--- src/rtl/add_unit_scheduler.sv ---
// add_unit_scheduler: round-robin scheduler feeding one shared external 32-bit
// adder. It is a two-stage pipeline: S1 holds the granted operands that drive
// the adder, and S2 registers the adder's result. The result leaves on a
// valid/ready port.
// Ports:
//   clk, reset                 clock; synchronous active-high reset
//   req_valid/req_ready        per-requester handshake; req_ready is one-hot
//   req_a/req_b/req_op/req_tag packed per-requester operands, op and tag
//   add_a/add_b/add_cin        drive the external adder (zero when S1 is empty)
//   add_sum/add_cout           results from the external adder
//   res_*                      registered result port toward the CDB arbiter
module add_unit_scheduler #(
  parameter int unsigned NREQ = 4,
  parameter int unsigned TAGW = 4
) (
  input  logic                   clk,
  input  logic                   reset,
  input  logic [NREQ-1:0]        req_valid,
  output logic [NREQ-1:0]        req_ready,
  input  logic [32*NREQ-1:0]     req_a,
  input  logic [32*NREQ-1:0]     req_b,
  input  logic [NREQ-1:0]        req_op,
  input  logic [TAGW*NREQ-1:0]   req_tag,
  output logic [31:0]            add_a,
  output logic [31:0]            add_b,
  output logic [1:0]             add_cin,
  input  logic [31:0]            add_sum,
  input  logic [1:0]             add_cout,
  output logic                   res_valid,
  input  logic                   res_ready,
  output logic [31:0]            res_data,
  output logic [TAGW-1:0]        res_tag,
  output logic                   res_carry,
  output logic                   res_ovf
);

  localparam int unsigned DW   = 32;
  localparam int unsigned PTRW = (NREQ > 1) ? $clog2(NREQ) : 1;
  localparam int unsigned SW   = PTRW + 1;

  logic            v1_q, v1_d;
  logic [DW-1:0]   a1_q, a1_d, b1_q, b1_d;
  logic [1:0]      cin1_q, cin1_d;
  logic [TAGW-1:0] tag1_q, tag1_d;
  logic            rv_q, rv_d;
  logic [DW-1:0]   rdata_q, rdata_d;
  logic [TAGW-1:0] rtag_q, rtag_d;
  logic            rcarry_q, rcarry_d;
  logic            rovf_q, rovf_d;
  logic [PTRW-1:0] rr_ptr_q, rr_ptr_d;

  logic [DW-1:0]   a_arr [NREQ];
  logic [DW-1:0]   b_arr [NREQ];
  logic [TAGW-1:0] t_arr [NREQ];

  logic            s2_free, s1_adv, s1_free, accept;
  logic            gnt_found;
  logic [PTRW-1:0] gnt_idx;
  logic [SW-1:0]   cand_w;
  logic [SW-1:0]   nxt_w;
  logic            unused_cout_hi;

  // Only the carry bit of the kill/generate code carries information.
  assign unused_cout_hi = add_cout[1];

  // Unpack the per-requester buses into arrays.
  always_comb begin
    for (int i = 0; i < int'(NREQ); i++) begin
      a_arr[i] = req_a[DW*i +: DW];
      b_arr[i] = req_b[DW*i +: DW];
      t_arr[i] = req_tag[TAGW*i +: TAGW];
    end
  end

  assign s2_free = !rv_q | res_ready;
  assign s1_adv  = v1_q & s2_free;
  assign s1_free = !v1_q | s1_adv;

  // Round-robin search starting at rr_ptr and wrapping modulo NREQ.
  always_comb begin
    gnt_found = 1'b0;
    gnt_idx   = '0;
    cand_w    = '0;
    for (int unsigned k = 0; k < NREQ; k++) begin
      cand_w = {1'b0, rr_ptr_q} + SW'(k);
      if (cand_w >= SW'(NREQ)) cand_w = cand_w - SW'(NREQ);
      if (!gnt_found && req_valid[cand_w[PTRW-1:0]]) begin
        gnt_found = 1'b1;
        gnt_idx   = cand_w[PTRW-1:0];
      end
    end
  end

  assign accept    = gnt_found & s1_free & !reset;
  assign req_ready = accept ? (NREQ'(1) << gnt_idx) : '0;

  assign add_a   = v1_q ? a1_q : '0;
  assign add_b   = v1_q ? b1_q : '0;
  assign add_cin = v1_q ? cin1_q : 2'b00;

  assign res_valid = rv_q;
  assign res_data  = rdata_q;
  assign res_tag   = rtag_q;
  assign res_carry = rcarry_q;
  assign res_ovf   = rovf_q;

  // Next state for both pipeline stages and the round-robin pointer.
  always_comb begin
    v1_d     = v1_q;
    a1_d     = a1_q;
    b1_d     = b1_q;
    cin1_d   = cin1_q;
    tag1_d   = tag1_q;
    rv_d     = rv_q;
    rdata_d  = rdata_q;
    rtag_d   = rtag_q;
    rcarry_d = rcarry_q;
    rovf_d   = rovf_q;
    rr_ptr_d = rr_ptr_q;
    nxt_w    = '0;

    if (accept) begin
      v1_d   = 1'b1;
      a1_d   = a_arr[gnt_idx];
      b1_d   = req_op[gnt_idx] ? ~b_arr[gnt_idx] : b_arr[gnt_idx];
      cin1_d = req_op[gnt_idx] ? 2'b11 : 2'b00;
      tag1_d = t_arr[gnt_idx];
      nxt_w  = {1'b0, gnt_idx} + SW'(1);
      if (nxt_w == SW'(NREQ)) nxt_w = '0;
      rr_ptr_d = nxt_w[PTRW-1:0];
    end else if (s1_adv) begin
      v1_d = 1'b0;
    end

    if (s1_adv) begin
      rv_d     = 1'b1;
      rdata_d  = add_sum;
      rtag_d   = tag1_q;
      rcarry_d = add_cout[0];
      // Overflow: operand signs agree but the sum's sign differs.
      rovf_d   = (a1_q[DW-1] == b1_q[DW-1]) & (add_sum[DW-1] != a1_q[DW-1]);
    end else if (res_ready) begin
      rv_d = 1'b0;
    end
  end

  always_ff @(posedge clk) begin
    if (reset) begin
      v1_q     <= 1'b0;
      a1_q     <= '0;
      b1_q     <= '0;
      cin1_q   <= 2'b00;
      tag1_q   <= '0;
      rv_q     <= 1'b0;
      rdata_q  <= '0;
      rtag_q   <= '0;
      rcarry_q <= 1'b0;
      rovf_q   <= 1'b0;
      rr_ptr_q <= '0;
    end else begin
      v1_q     <= v1_d;
      a1_q     <= a1_d;
      b1_q     <= b1_d;
      cin1_q   <= cin1_d;
      tag1_q   <= tag1_d;
      rv_q     <= rv_d;
      rdata_q  <= rdata_d;
      rtag_q   <= rtag_d;
      rcarry_q <= rcarry_d;
      rovf_q   <= rovf_d;
      rr_ptr_q <= rr_ptr_d;
    end
  end

endmodule
--- config.mk ---
export PLATFORM = asap7
export DESIGN_NAME = add_unit_scheduler
export DESIGN_NICKNAME = d
export VERILOG_FILES = /design/src/rtl/add_unit_scheduler.sv
export SDC_FILE = /design/constraint.sdc
export NUM_CORES = 1
export LEC_CHECK = 0
export BUFFER_PORTS_ARGS = -buffer_cell BUFx3_ASAP7_75t_R
export CAP_MARGIN = 40
export CORE_MARGIN = 1
export CORE_UTILIZATION = 53
export CORNER = BC
export CTS_BUF_LIST = BUFx8_ASAP7_75t_R
export DETAILED_ROUTE_END_ITERATION = 12
export PLACE_DENSITY = 0.86
export SLEW_MARGIN = 0
export SYNTH_ARGS = -nofsm -noshare
export SYNTH_HDL_FRONTEND = slang
export SYNTH_SLANG_ARGS = --single-unit
--- constraint.sdc ---
# times in ps, capacitances in fF
create_clock -name clk -period 480 [get_ports clk]
set_input_delay 24 -clock clk [delete_from_list [all_inputs] [get_ports clk]]
set_output_delay 24 -clock clk [all_outputs]
set_load 2 [all_outputs]
Yosys cells after proc, flatten, opt, wreduce, memory -nomap -nowiden --
Cells that the tools add are included.
Storage, ports and cells: flip-flop bits (word level) 112, input port bits 317, output and inout bits 109, word-level logic and storage cells 94
Operators by class: add/subtract/negate cells 8, $lt $le $gt $ge 10, equality and inequality tests 3, shift-type cells 1, muxes and demuxes 42, bitwise operators 8, reductions and logical operators 11
Operator list (count):
- two-way mux 32 bit | 7
- binary-select mux 32 bit (select 2 bit) | 2
- NOT 32 bit | 1
- two-way mux 2 bit | 11
- < comparator 2 x 3 -> 1 bit (second input constant) | 5
- two-way mux 1 bit | 13
- >= comparator 3 bit (second input constant) | 4
- two-way mux 4 bit | 3
- binary-select mux 1 bit (select 2 bit) | 5
- binary-select mux 4 bit (select 2 bit) | 1
- subtractor 2 x 1 -> 2 bit (second input constant) | 4
- adder 2 x 1 -> 3 bit (second input constant) | 2
- adder 2 x 2 -> 3 bit (second input constant) | 2
- logical NOT 1 bit | 6
- AND 1 bit | 4
- nonzero test 2 bit | 2
- << shifter 1 x 2 -> 4 bit (first input constant) | 1
- == test 3 bit (second input constant) | 1
- >= comparator 2 x 3 -> 1 bit (second input constant) | 1
- logical AND 1 bit | 3
- NOT 2 -> 3 bit | 1
- OR 1 bit | 2
- == test 1 bit | 1
- inequality test 1 bit | 1

Depth between registers and ports, before layout --
Gate-level depths: netlist of run 1.
depth in word-level cells 20, mapped depth 9

Least setup slack after synthesis of run 1 --
OpenSTA, ideal clock, no wires.
path kind reg-to-reg, from register rr_ptr_q[0], to register b1_q[1], setup time 14.3 ps, data arrival time 208.9 ps, data required time 465.7 ps, setup slack 256.8 ps, stages on the path, launching flop included 10, buffers on the path 2, period minus slack after synthesis 223.2 ps, path through DFFHQNx1 -> NAND2x1 -> OA211x2 -> OAI21x1 -> BUFx2 -> BUFx2 -> AND3x1 -> OR4x1 -> XNOR2x1 -> OAI21x1
On the way: word-level cells in the longest chain between the ends 20
Ends and longest elaborated chain:
- start, declared | RTL line 50 | logic [PTRW-1:0] rr_ptr_q, rr_ptr_d;
- start signal, assigned | RTL line 171 | rr_ptr_q <= rr_ptr_d;
- parallel branches: the longest is 20 deep, another holds adder 2 x 1 -> 3 bit
- end signal, assigned | RTL line 151 | b1_q <= '0;
- end signal, assigned | RTL line 163 | b1_q <= b1_d;
- end, declared | RTL line 42 | logic [DW-1:0] a1_q, a1_d, b1_q, b1_d;
Several ways; the timed one is not identified. The select of a mux whose other input is x is not followed. A chain may end at the register's enable or synchronous reset.

Worst setup path after layout of run 1 --
from register rr_ptr_q[0], to output req_ready[2]
On the way: word-level cells in the longest chain between the ends 17
Ends and longest elaborated chain:
- parallel branches: the longest is 16 deep, another holds adder 2 x 1 -> 3 bit
- two-way mux 4 bit (*) | RTL line 95 | assign req_ready = accept ? (NREQ'(1) << gnt_idx) : '0;
- end, declared | RTL line 19 | output logic [NREQ-1:0] req_ready,
Mark *: on every way between the ends. The select of a mux whose other input is x is not followed.

==> results of run 1 <==
==> per-stage QoR <==
step | util, % | setup WS, ps
finish | 72.3 | 148
global route | 72.3 | 137
CTS | 72.3 | 157
detailed placement | 70.8 | 174
global placement | 70.5 | 174
floorplan | - | 257
==> kinds of logic (layout without fill, tap and decap cells) <==
group	after synthesis	in the layout	synth area share, %
compound gates	198	198	18.5
xor+xnor	33	33	5.11
buf+inv	147	500	8.80
flops	111	111	28.7
simple gates	493	493	38.8
==> layout make-up <==
cell class,instances,area [um2]
Timing Repair Buffer,439,39.3
Clock inverter,7,1.41
Clock buffer,9,1.57
Tap cell,106,3.09
Fill cell,1183,57.6
Sequential cell,111,32.4
Multi-Input combinational cell,724,70.5
Inverter,45,1.98
==> critical path, delay by kind of cell (launching register included) <==
family / cells / cell delay [ps]
buffers and inverters: 3 / 85
AO/OA/AOI/OAI: 2 / 72
AND/OR/NAND/NOR: 2 / 36
flip-flops: 1 / 49
==> power by group through the flow <==
| stage | combinational, uW | clock, uW | sequential, uW |
|---|---|---|---|
| 3_5_place_dp | 917 | 0 | 583 |
| 2_1_floorplan | 730 | 0 | 577 |
| 6_report | 925 | 238 | 572 |
| 4_1_cts | 919 | 239 | 572 |
| 3_3_place_gp | 903 | 0 | 583 |
| 5_1_grt | 958 | 250 | 576 |
==> synth_stat cells <==
master    count  area share [%]
AO21x1       77             6.0
BUFx3        12            0.93
XNOR2x2       1            0.14
AOI21x1       1            0.10
BUFx4f        4            0.41
NAND2x1       6            0.47
OR4x1        32             2.9
NOR3x1        1            0.14
XNOR2x1      32             5.0
OA21x2        7            0.63
NOR2x1      104             8.1
BUFx6f        2            0.26
OR2x2         1           0.078
OR3x1       104             8.1
AND3x1      134              10
AND2x2      110             8.5
OAI21x1      36             3.7
NAND3x1       1            0.14
BUFx2        84             5.4
AOI221x1      1            0.18
OA22x2        1            0.13
INVx2         1           0.052
OA211x2      75             7.8
DFFHQNx1    111              29
INVx1        44             1.7
==> worst paths after layout <==
kind | slack [ps] | cells after the start | endpoint | from
min | 14 | 3 | res_data[19]$_SDFFE_PP0P_ | add_sum[19]
max | 148 | 7 | req_ready[2] | rr_ptr_q[0]$_SDFFE_PP0P_
min reg2reg | 44 | 2 | b1_q[8]$_SDFFE_PP0P_ | b1_q[8]$_SDFFE_PP0P_
max reg2reg | 166 | 8 | b1_q[24]$_SDFFE_PP0P_ | rr_ptr_q[1]$_SDFFE_PP0P_
==> metal layers <==
metal | vias to the layer above | wire, um
M7 | - | 0
M6 | 0 | 0
M5 | 2 | 291
M3 | 906 | 1410
M1 | 4041 | -
M4 | 267 | 537
M2 | 5325 | 1080
==> flip-flops by register name, indices dropped and copies added, names as in the netlist <==
register / cells
res_valid: 1
res_ovf: 1
cin1_q: 1
rr_ptr_q: 2
v1_q: 1
res_data: 32
res_tag: 4
res_carry: 1
a1_q: 32
tag1_q: 4
b1_q: 32
==> placed cells by master (no fill, tap or decap), types with 2 or more instances in the layout <==
master,Yosys,routed
OAI21x1,36,36
NOR2x1,104,104
BUFx16f,0,2
OR3x1,104,104
BUFx6f,2,7
AO21x1,77,77
AND3x1,134,134
OA21x2,7,7
OA211x2,75,75
CKINVDCx5p33,0,2
BUFx3,12,430
OR4x1,32,32
INVx1,44,45
XNOR2x1,32,32
AND2x2,110,110
INVx5,0,2
DFFHQNx1,111,110
NAND2x1,6,6
BUFx8,0,9
==> summary.md, run 1 <==
| Metric | Value |
|---|---|
| Mapped Cells | 982 |
| Io pins | 426 |
| Post-CTS setup buffers | 0 |
| Sink Count | 111 |
| Initial core utilization | 54.2% |
| Starting DRC count in detailed routing | 172 |
| Latest clock arrival within the worst-skew pair | 45 ps |
| Longest Clk Path Bufs | 2 |
| CORE AREA | 208 um2 |
| Netlist cell types | 25 |
| Fin cells | 1441 |
| Max incr delay on CP | 49 ps |
| Status | complete, no violations |
| Syn Area/Cell | 0.115 um2 |
| CTS tree | done |
| Area delta synth->final | 33.4% |
| First-pass GRT wire length | 5.08 mm |
| CTS resizes | 0 |
| Int Power | 1100 uW |
| Avg WL per Cell | 2.30 um |
| Area of the die | 275 um2 |
| GRT overflow | 0 |
| RePlAce Congestion | 0.571 |
| IO buf count | 424 |
| CTS buffer count | 9 |
| Final ANT Viol Nets | 0 |
| HP Class | input port to register |
| Routed vias/inst | 7.32 |
| Worst-Margin Slew | 209 ps |
| Diode count | 0 |
| Switching Share | 36.4% |
| Crit end category | output port |
| Skew final | 3.61 ps |
| Tmin final | 332 ps |
| Final setup fails | 0 |
| DPL Wire Length | 2.48 mm |
| GR M2 Demand/Resource | 29.4% |
| Vias in the first global route | 9926 |
| Worst relative slew slack | 34.6% |
| Sequential-to-total area share from yosys stat | 28.7% |
| Area after DPL | 147 um2 |
| Share of layout cells above drive strength 1 | 48.8% |
| Clock group share of total power | 13.7% |
| Die width | 16.6 um |
| First-pass iteration count of the detailed router | 4 |
| Post-route cell area | 150 um2 |
| Crit path cell chain | AO21x1 -> NAND2x1 -> OA21x2 -> BUFx3 -> BUFx16f -> AND3x1 -> BUFx3 |
| DRC viols | 0 |
| Die H | 16.6 um |
| Max VDD drop | 3.67 mV |
| Hold-fix buffers, CTS | 0 |
| Pins over their slew limit | 0 |
| Total GRT Usage | 14.1% |
| Net count reported at finish | 1647 |
| CP max FO | 41 |
| Worst EP arrival | 308 ps |
| Period utilization | 69.2% |
| Gate power share | 53.3% |
| Critical path's most frequent cell | BUFx3 |
| P_sw | 632 uW |
| Synth warn | 1 |
| Row count | 53 |
| Crit path kind | register to output port |
| Netlist Area Pre-Place | 113 um2 |
| Critical path launch point type | register |
| H-tree lvl count | 3 |
| Placed cells | 1425 |
| Leakage | 0.104 uW |
| #FFs+latches synth | 111 |
| Clock-pin slew on the worst setup and hold paths | 19 ps |
| Slowest CP cell | OA21x2 |
| Tot Pwr | 1730 uW |
| CP Data Required Time | 456 ps |
| Grt M3 use | 24.9% |
| Syn_nets | 1299 |
| Peak Freq | 3010 MHz |
| RSZ-0062 raised after global routing | no |
| Smallest hold slack | 13.6 ps |
| Setup TNS | 0 ps |
| GRT busiest layer | M2 |
| WL final | 3.32 mm |
| Clk root buf | BUFx8 |
| PwrDens | 11500 mW/mm2 |
| Max-capacitance violation count | 0 |
| M4 Use GR | 8.57% |
| Hold Fails Final Rpt | 0 |
| Largest net degree at the start of global routing | 114 |
| Routed via count | 10500 |
| Reg power frac | 33.0% |
Power figures use the tool's default switching activity.
==> run 2, diff against run 1 <==
- CORE_UTILIZATION: 53 -> 45
- PLACE_DENSITY: 0.86 -> 0.78
- clock period: 480 -> 271 ps (I/O delays scaled with it)
==> run 2 against run 1 <==
  * Cell area increased by 0.93%
  * Flip-flop and latch count is the same
  * Die area grew 16%
  * Combinational power up 77%
  * Setup slack worse by 140 ps
  * Sequential power up 77%
==> summary.md, run 2 (same netlist as run 1, synthesis figures left out) <==
| Metric | Value |
|---|---|
| Status | complete, no violations |
| Critical path launch point type | register |
| CORE AREA | 247 um2 |
| CTS tree | done |
| Final setup fails | 0 |
| Diode count | 0 |
| Row count | 58 |
| Clk root buf | BUFx8 |
| Peak Freq | 3840 MHz |
| CTS resizes | 0 |
| DRC viols | 0 |
| Die width | 17.8 um |
| First-pass GRT wire length | 5.02 mm |
| PwrDens | 20400 mW/mm2 |
| H-tree lvl count | 3 |
| Net count reported at finish | 1656 |
| Most common cell after layout, fill and taps aside | BUFx3 |
| Share of layout cells above drive strength 1 | 49.3% |
| Avg WL per Cell | 2.28 um |
| CP Data Required Time | 312 ps |
| DPL Wire Length | 2.47 mm |
| Die H | 17.8 um |
| Critical path's most frequent cell | OA211x2 |
| Worst r2r path cells | 8 |
| FF+latch area | 32.4 um2 |
| Hold endpoint | res_data[23]$_SDFFE_PP0P_ |
| Setup TNS | 0 ps |
| RePlAce Congestion | 0.573 |
| Post-CTS setup buffers | 0 |
| Crit path cell chain | NAND2x1 -> OA211x2 -> OAI21x1 -> BUFx6f -> AND2x2 -> OR3x1 -> OA211x2 -> AO21x1 |
| Sink Count | 111 |
| Pins over their slew limit | 0 |
| Max-capacitance violation count | 0 |
| CTS buffer count | 9 |
| Area of the die | 318 um2 |
| Reg2Reg Setup Slack | 11 ps |
| Worst EP arrival | 302 ps |
| FF-to-FF Start | rr_ptr_q[0]$_SDFFE_PP0P_ |
| Hold-critical path depth | 3 |
| Initial core utilization | 45.6% |
| Leakage | 0.106 uW |
| Largest net degree at the start of global routing | 73 |
| Number of fill cells in the layout | 1349 |
| Vias in the first global route | 9898 |
| Routed via count | 10500 |
| HP Class | input port to register |
| RSZ-0062 raised after global routing | no |
| Area taken by multi-input logic gates | 70.5 um2 |
| Reg-to-reg endpoint | tag1_q[3]$_SDFFE_PP0P_ |
| Max incr delay on CP | 51 ps |
| Period utilization | 96.0% |
| Placed cells | 1444 |
| Final ANT Viol Nets | 0 |
| GRT overflow | 0 |
| Longest Clk Path Bufs | 2 |
| Max VDD drop | 6.61 mV |
| WL final | 3.33 mm |
| IO buf count | 424 |
| Skew final | 2.67 ps |
| Starting DRC count in detailed routing | 192 |
| Crit end category | register |
| Clock-pin slew on the worst setup and hold paths | 18 ps |
| Io pins | 426 |
| Final Core Density | 61.4% |
| Fin cells | 1460 |
| Slowest CP cell | DFFHQNx2 |
| Worst relative slew slack | 58.0% |
| First-pass iteration count of the detailed router | 4 |
| Hold-fix buffers, CTS | 0 |
| Worst-Margin Slew | 135 ps |
| Area delta synth->final | 34.6% |
| Most frequent cells in the layout | 433 x BUFx3, 134 x AND3x1, 110 x AND2x2 |
| Crit path kind | register to register |
| Total GRT Usage | 12.1% |
| Latest clock arrival within the worst-skew pair | 43 ps |
| CP max FO | 66 |
| Start point of the worst hold path | add_sum[23] |
| Tmin final | 260 ps |
| Routed vias/inst | 7.18 |
| Hold Fails Final Rpt | 0 |
run 2: final cells by class:
type                    instances  share of cell area (%)
multi-input cells             724                    46.5
repair buffers                448                    26.7
flip-flops and latches        111                    21.4
well taps                     116                    2.23
inverters                      45                    1.31
clock buffers                   9                    1.04
clock inverters                 7                   0.827
run 2: worst max-delay path, delay by kind of cell, from the launching register on:
family / cells / cell delay [ps]
AND/OR/NAND/NOR: 3 / 65
AO/OA/AOI/OAI: 4 / 82
buffers and inverters: 1 / 26
flip-flops: 1 / 51
run 2: worst max path at each step:
| stage | from | end | slack [ps] | depth (start not counted) |
|---|---|---|---|---|
| 2_1_floorplan | rr_ptr_q[0]$_SDFFE_PP0P_ | b1_q[1]$_SDFFE_PP0P_ | 48 | 9 |
| 3_5_place_dp | rr_ptr_q[0]$_SDFFE_PP0P_ | a1_q[10]$_SDFFE_PP0P_ | 29 | 8 |
| 5_1_grt | rr_ptr_q[1]$_SDFFE_PP0P_ | req_ready[2] | 10 | 6 |
| 4_1_cts | rr_ptr_q[0]$_SDFFE_PP0P_ | req_ready[3] | 25 | 6 |
| 3_3_place_gp | rr_ptr_q[1]$_SDFFE_PP0P_ | tag1_q[0]$_SDFFE_PP0P_ | 33 | 8 |
| 6_report | rr_ptr_q[0]$_SDFFE_PP0P_ | tag1_q[3]$_SDFFE_PP0P_ | 11 | 8 |
run 2: per-stage QoR:
step	hold WS [ps]	cell area, um2	setup slack, ps	total power [uW]
6_report	3.40	152	10.8	3090
5_1_grt	1.03	152	10.0	3180
4_1_cts	0.996	152	24.8	3100
3_5_place_dp	43.1	149	28.6	2670
3_3_place_gp	43.1	148	33.3	2660
2_1_floorplan	37.2	113	47.8	2310
run 2: metal layers:
layer	routed length [um]	global-route usage, %	share of wire [%]
M4	505	7.25	15
M2	1130	25.4	34
M6	0	0	0
M7	0	0	0
M5	314	6.78	9.4
M3	1380	20.8	41
run 2: power breakdown:
part           leakage, uW  switching, uW  internal, uW
clock              0.00212            260           179
sequential          0.0177            122           889
combinational       0.0860            748           896
==> run 3, diff against run 2 <==
- ABC_AREA: unset -> 1
- BUFFER_PORTS_ARGS: -buffer_cell BUFx3_ASAP7_75t_R -> -buffer_cell BUFx4_ASAP7_75t_R
- CORE_UTILIZATION: 45 -> 47
==> run 3 against run 2 <==
  * The run now ends with setup timing unresolved
  * Flip-flop and latch count unchanged
  * Critical endpoint is now a1_q[7]$_SDFFE_PP0P_
  * Synthesized area increased by 19%
  * Cell count increased by 37%
  * First-iteration DRC count decreased by 7.8%
  * Total power increased by 88%
  * Wire length increased by 28%
  * Clock skew increased by 1.8 ps
  * Largest cell class unchanged
==> summary.md, run 3 <==
| Metric | Value |
|---|---|
| Area of the die | 358 um2 |
| Dominant cell by count in the synthesized netlist | INVx1 |
| Pins over their slew limit | 0 |
| Mapped Cells | 1227 |
| Critical path depth | 17 |
| Netlist Area Pre-Place | 134 um2 |
| Largest net degree at the start of global routing | 56 |
| Worst-Margin Slew | 144 ps |
| PwrDens | 27700 mW/mm2 |
| CP Data Required Time | 307 ps |
| Slowest CP cell | DFFHQNx1 |
| H-tree lvl count | 3 |
| Initial core utilization | 47.6% |
| Critical path's most frequent cell | BUFx6f |
| Top cell type by total area after synthesis | DFFHQNx1 |
| CTS tree | done |
| Syn Area/Cell | 0.110 um2 |
| Crit end category | register |
| Crit path kind | register to register |
| Tot Pwr | 5830 uW |
| Syn_nets | 1544 |
| RSZ-0062 raised after global routing | yes |
| WL final | 4.27 mm |
| Routed vias/inst | 6.66 |
| Synth top area share | 24.1% |
| Number of fill cells in the layout | 1340 |
| First-pass GRT wire length | 6.38 mm |
| Final ANT Viol Nets | 0 |
| CORE AREA | 282 um2 |
| Failing checks | setup timing |
| Period utilization | 106% |
| Top cells by area, synth | DFFHQNx1 24%, AOI21x1 16%, OA21x2 9.7%, NOR2x1 9.2%, INVx1 8.0% |
| Die width | 18.9 um |
| Most used DFF post-synth | DFFHQNx1 |
| IO buf count | 424 |
| Async set-reset flop share out of synthesis | 0% |
| CP max FO | 8 |
| Worst EP arrival | 322 ps |
| HP Class | input port to register |
| #FFs+latches synth | 111 |
| Netlist cell types | 34 |
| Latest clock arrival within the worst-skew pair | 46 ps |
| Max VDD drop | 9.79 mV |
| Die H | 18.9 um |
| First-pass iteration count of the detailed router | 5 |
| Sink Count | 111 |
| Crit path cell chain | BUFx6f -> INVx6 -> NOR2x2 -> NOR2x1 -> NOR2x1 -> BUFx3 -> NOR2x1 -> AOI21x1 -> NAND3x2 -> BUFx6f -> BUFx6f -> BUFx6f -> AND2x4 -> BUFx6f -> BUFx12f -> AOI22x1 -> AOI21x1 |
| Clock-pin slew on the worst setup and hold paths | 19 ps |
| Hold Fails Final Rpt | 0 |
| Diode count | 0 |
| Vias in the first global route | 12700 |
| Status | finished, violations left |
| Max-capacitance violation count | 0 |
| GRT overflow | 0 |
| Total GRT Usage | 13.8% |
| Avg WL per Cell | 2.13 um |
| Row count | 62 |
| DPL Wire Length | 3.04 mm |
| Routed via count | 13300 |
| Crit path max-delay family | buffers and inverters |
| Final Core Density | 74.4% |
| Starting DRC count in detailed routing | 177 |
| Final worst setup slack | -15.6 ps |
| CTS buffer count | 9 |
| Hold-critical path depth | 4 |
| Synth warn | 1 |
| Clk root buf | BUFx8 |
| Critical path buffer and inverter count | 8 |
| Max incr delay on CP | 42 ps |
| Most frequent cells in the layout | 423 x BUFx4, 244 x INVx1, 189 x AOI21x1 |
| Peak Freq | 3490 MHz |
| Sequential-to-total area share from yosys stat | 24.1% |
| Skew final | 4.44 ps |
| Leakage | 0.131 uW |
| Share of layout cells above drive strength 1 | 49.7% |
| RePlAce Congestion | 0.581 |
| Post-synth top cells | 247 x INVx1, 189 x AOI21x1, 142 x NOR2x1, 128 x OA21x2, 111 x DFFHQNx1 |
| Longest Clk Path Bufs | 2 |
| Area delta synth->final | 56.2% |
| Final setup fails | 74 |
| Most common cell after layout, fill and taps aside | BUFx4 |
| Worst relative slew slack | 55.0% |
| Worst r2r path cells | 17 |
| Io pins | 426 |
| Tmin final | 287 ps |
| DRC viols | 0 |
| Critical path launch point type | register |
| Net count reported at finish | 2191 |
run 3: cell count changes after synthesis, moves of 22 or more:
cell	previous run	this run
NOR2x1	104	142
AND2x2	110	16
AOI22x1	0	36
OA21x2	7	128
INVx1	44	247
OR3x1	104	1
AOI21x1	1	189
NAND2x1	6	46
OA211x2	75	1
OR4x1	32	0
OAI21x1	36	75
BUFx2	84	62
AND3x1	134	3
run 3: what timing repair did:
| item | in CTS | in global routing |
|---|---|---|
| gates cloned | 6 | 10 |
| resized for setup | 45 | 55 |
| setup buffers | 22 | 17 |
| endpoints found under the hold margin | 70 | 0 |
| setup endpoints to repair | 47 | 73 |
| pin swaps | 23 | 89 |
| hold buffers | 178 | 0 |
run 3: metrics by stage:
stage          instances  cell area [um2]  TNS (ps)  hold WS, ps  worst slack [ps]
6_report            2003              210      -688        0.313             -15.6
2_1_floorplan       1227              135     -24.1         17.5            -0.838
3_5_place_dp        1756              183      -180         35.9             -6.92
4_1_cts             1977              204      -574       0.0742             -14.9
5_1_grt             2003              210     -1268        0.146             -22.2
3_3_place_gp        1755              183     -92.2         35.9             -5.49
run 3: kinds of logic (layout without fill, tap and decap cells):
kind of cell	after synthesis	after routing	share of synthesized area, %
AND/OR/NAND/NOR	226	226	15.7
buffers and inverters	348	1000	14.5
XOR/XNOR	25	25	3.20
AO/OA/AOI/OAI	517	517	42.5
flip-flops	111	111	24.1
run 3: layer usage:
metal  vias to the layer above  track usage, %  wire [um]
M1                        5174               -          -
M2                        6857            29.8       1420
M3                        1085            26.8       1970
M4                         218            5.73        620
M5                           0            5.12        256
M6                           0               0          0
M7                           -               0          0
run 3: worst paths after layout:
check                            from                      end  slack (ps)
max reg2reg  rr_ptr_q[0]$_SDFFE_PP0P_     a1_q[7]$_SDFFE_PP0P_         -16
min                       req_tag[10]   tag1_q[2]$_SDFFE_PP0P_         0.3
min reg2reg   res_tag[2]$_SDFFE_PP0P_  res_tag[2]$_SDFFE_PP0P_          36
max          rr_ptr_q[0]$_SDFFE_PP0P_     a1_q[7]$_SDFFE_PP0P_         -16
run 3: area by class of cell:
| class | instances | area, um2 | area share, % |
|---|---|---|---|
| well taps | 124 | 3.62 | 1.72 |
| clock inverters | 7 | 1.94 | 0.924 |
| inverters | 249 | 11.1 | 5.28 |
| flip-flops and latches | 111 | 32.4 | 15.4 |
| repair buffers | 735 | 75.2 | 35.8 |
| clock buffers | 9 | 1.57 | 0.750 |
| multi-input cells | 768 | 84.1 | 40.1 |
run 3: worst register-to-register path: cells and delay by family (launching register included):
kind | cells | stage delay [ps]
AOI/OAI and AO/OA | 3 | 38
buffers and inverters | 8 | 121
DFF | 1 | 42
and+or+nand+nor | 6 | 78
run 3: where the power goes:
| group | internal [uW] | leakage (uW) | switching (uW) |
|---|---|---|---|
| registers | 900 | 0.0177 | 115 |
| logic | 2140 | 0.111 | 2210 |
| clock network | 182 | 0.00219 | 271 |
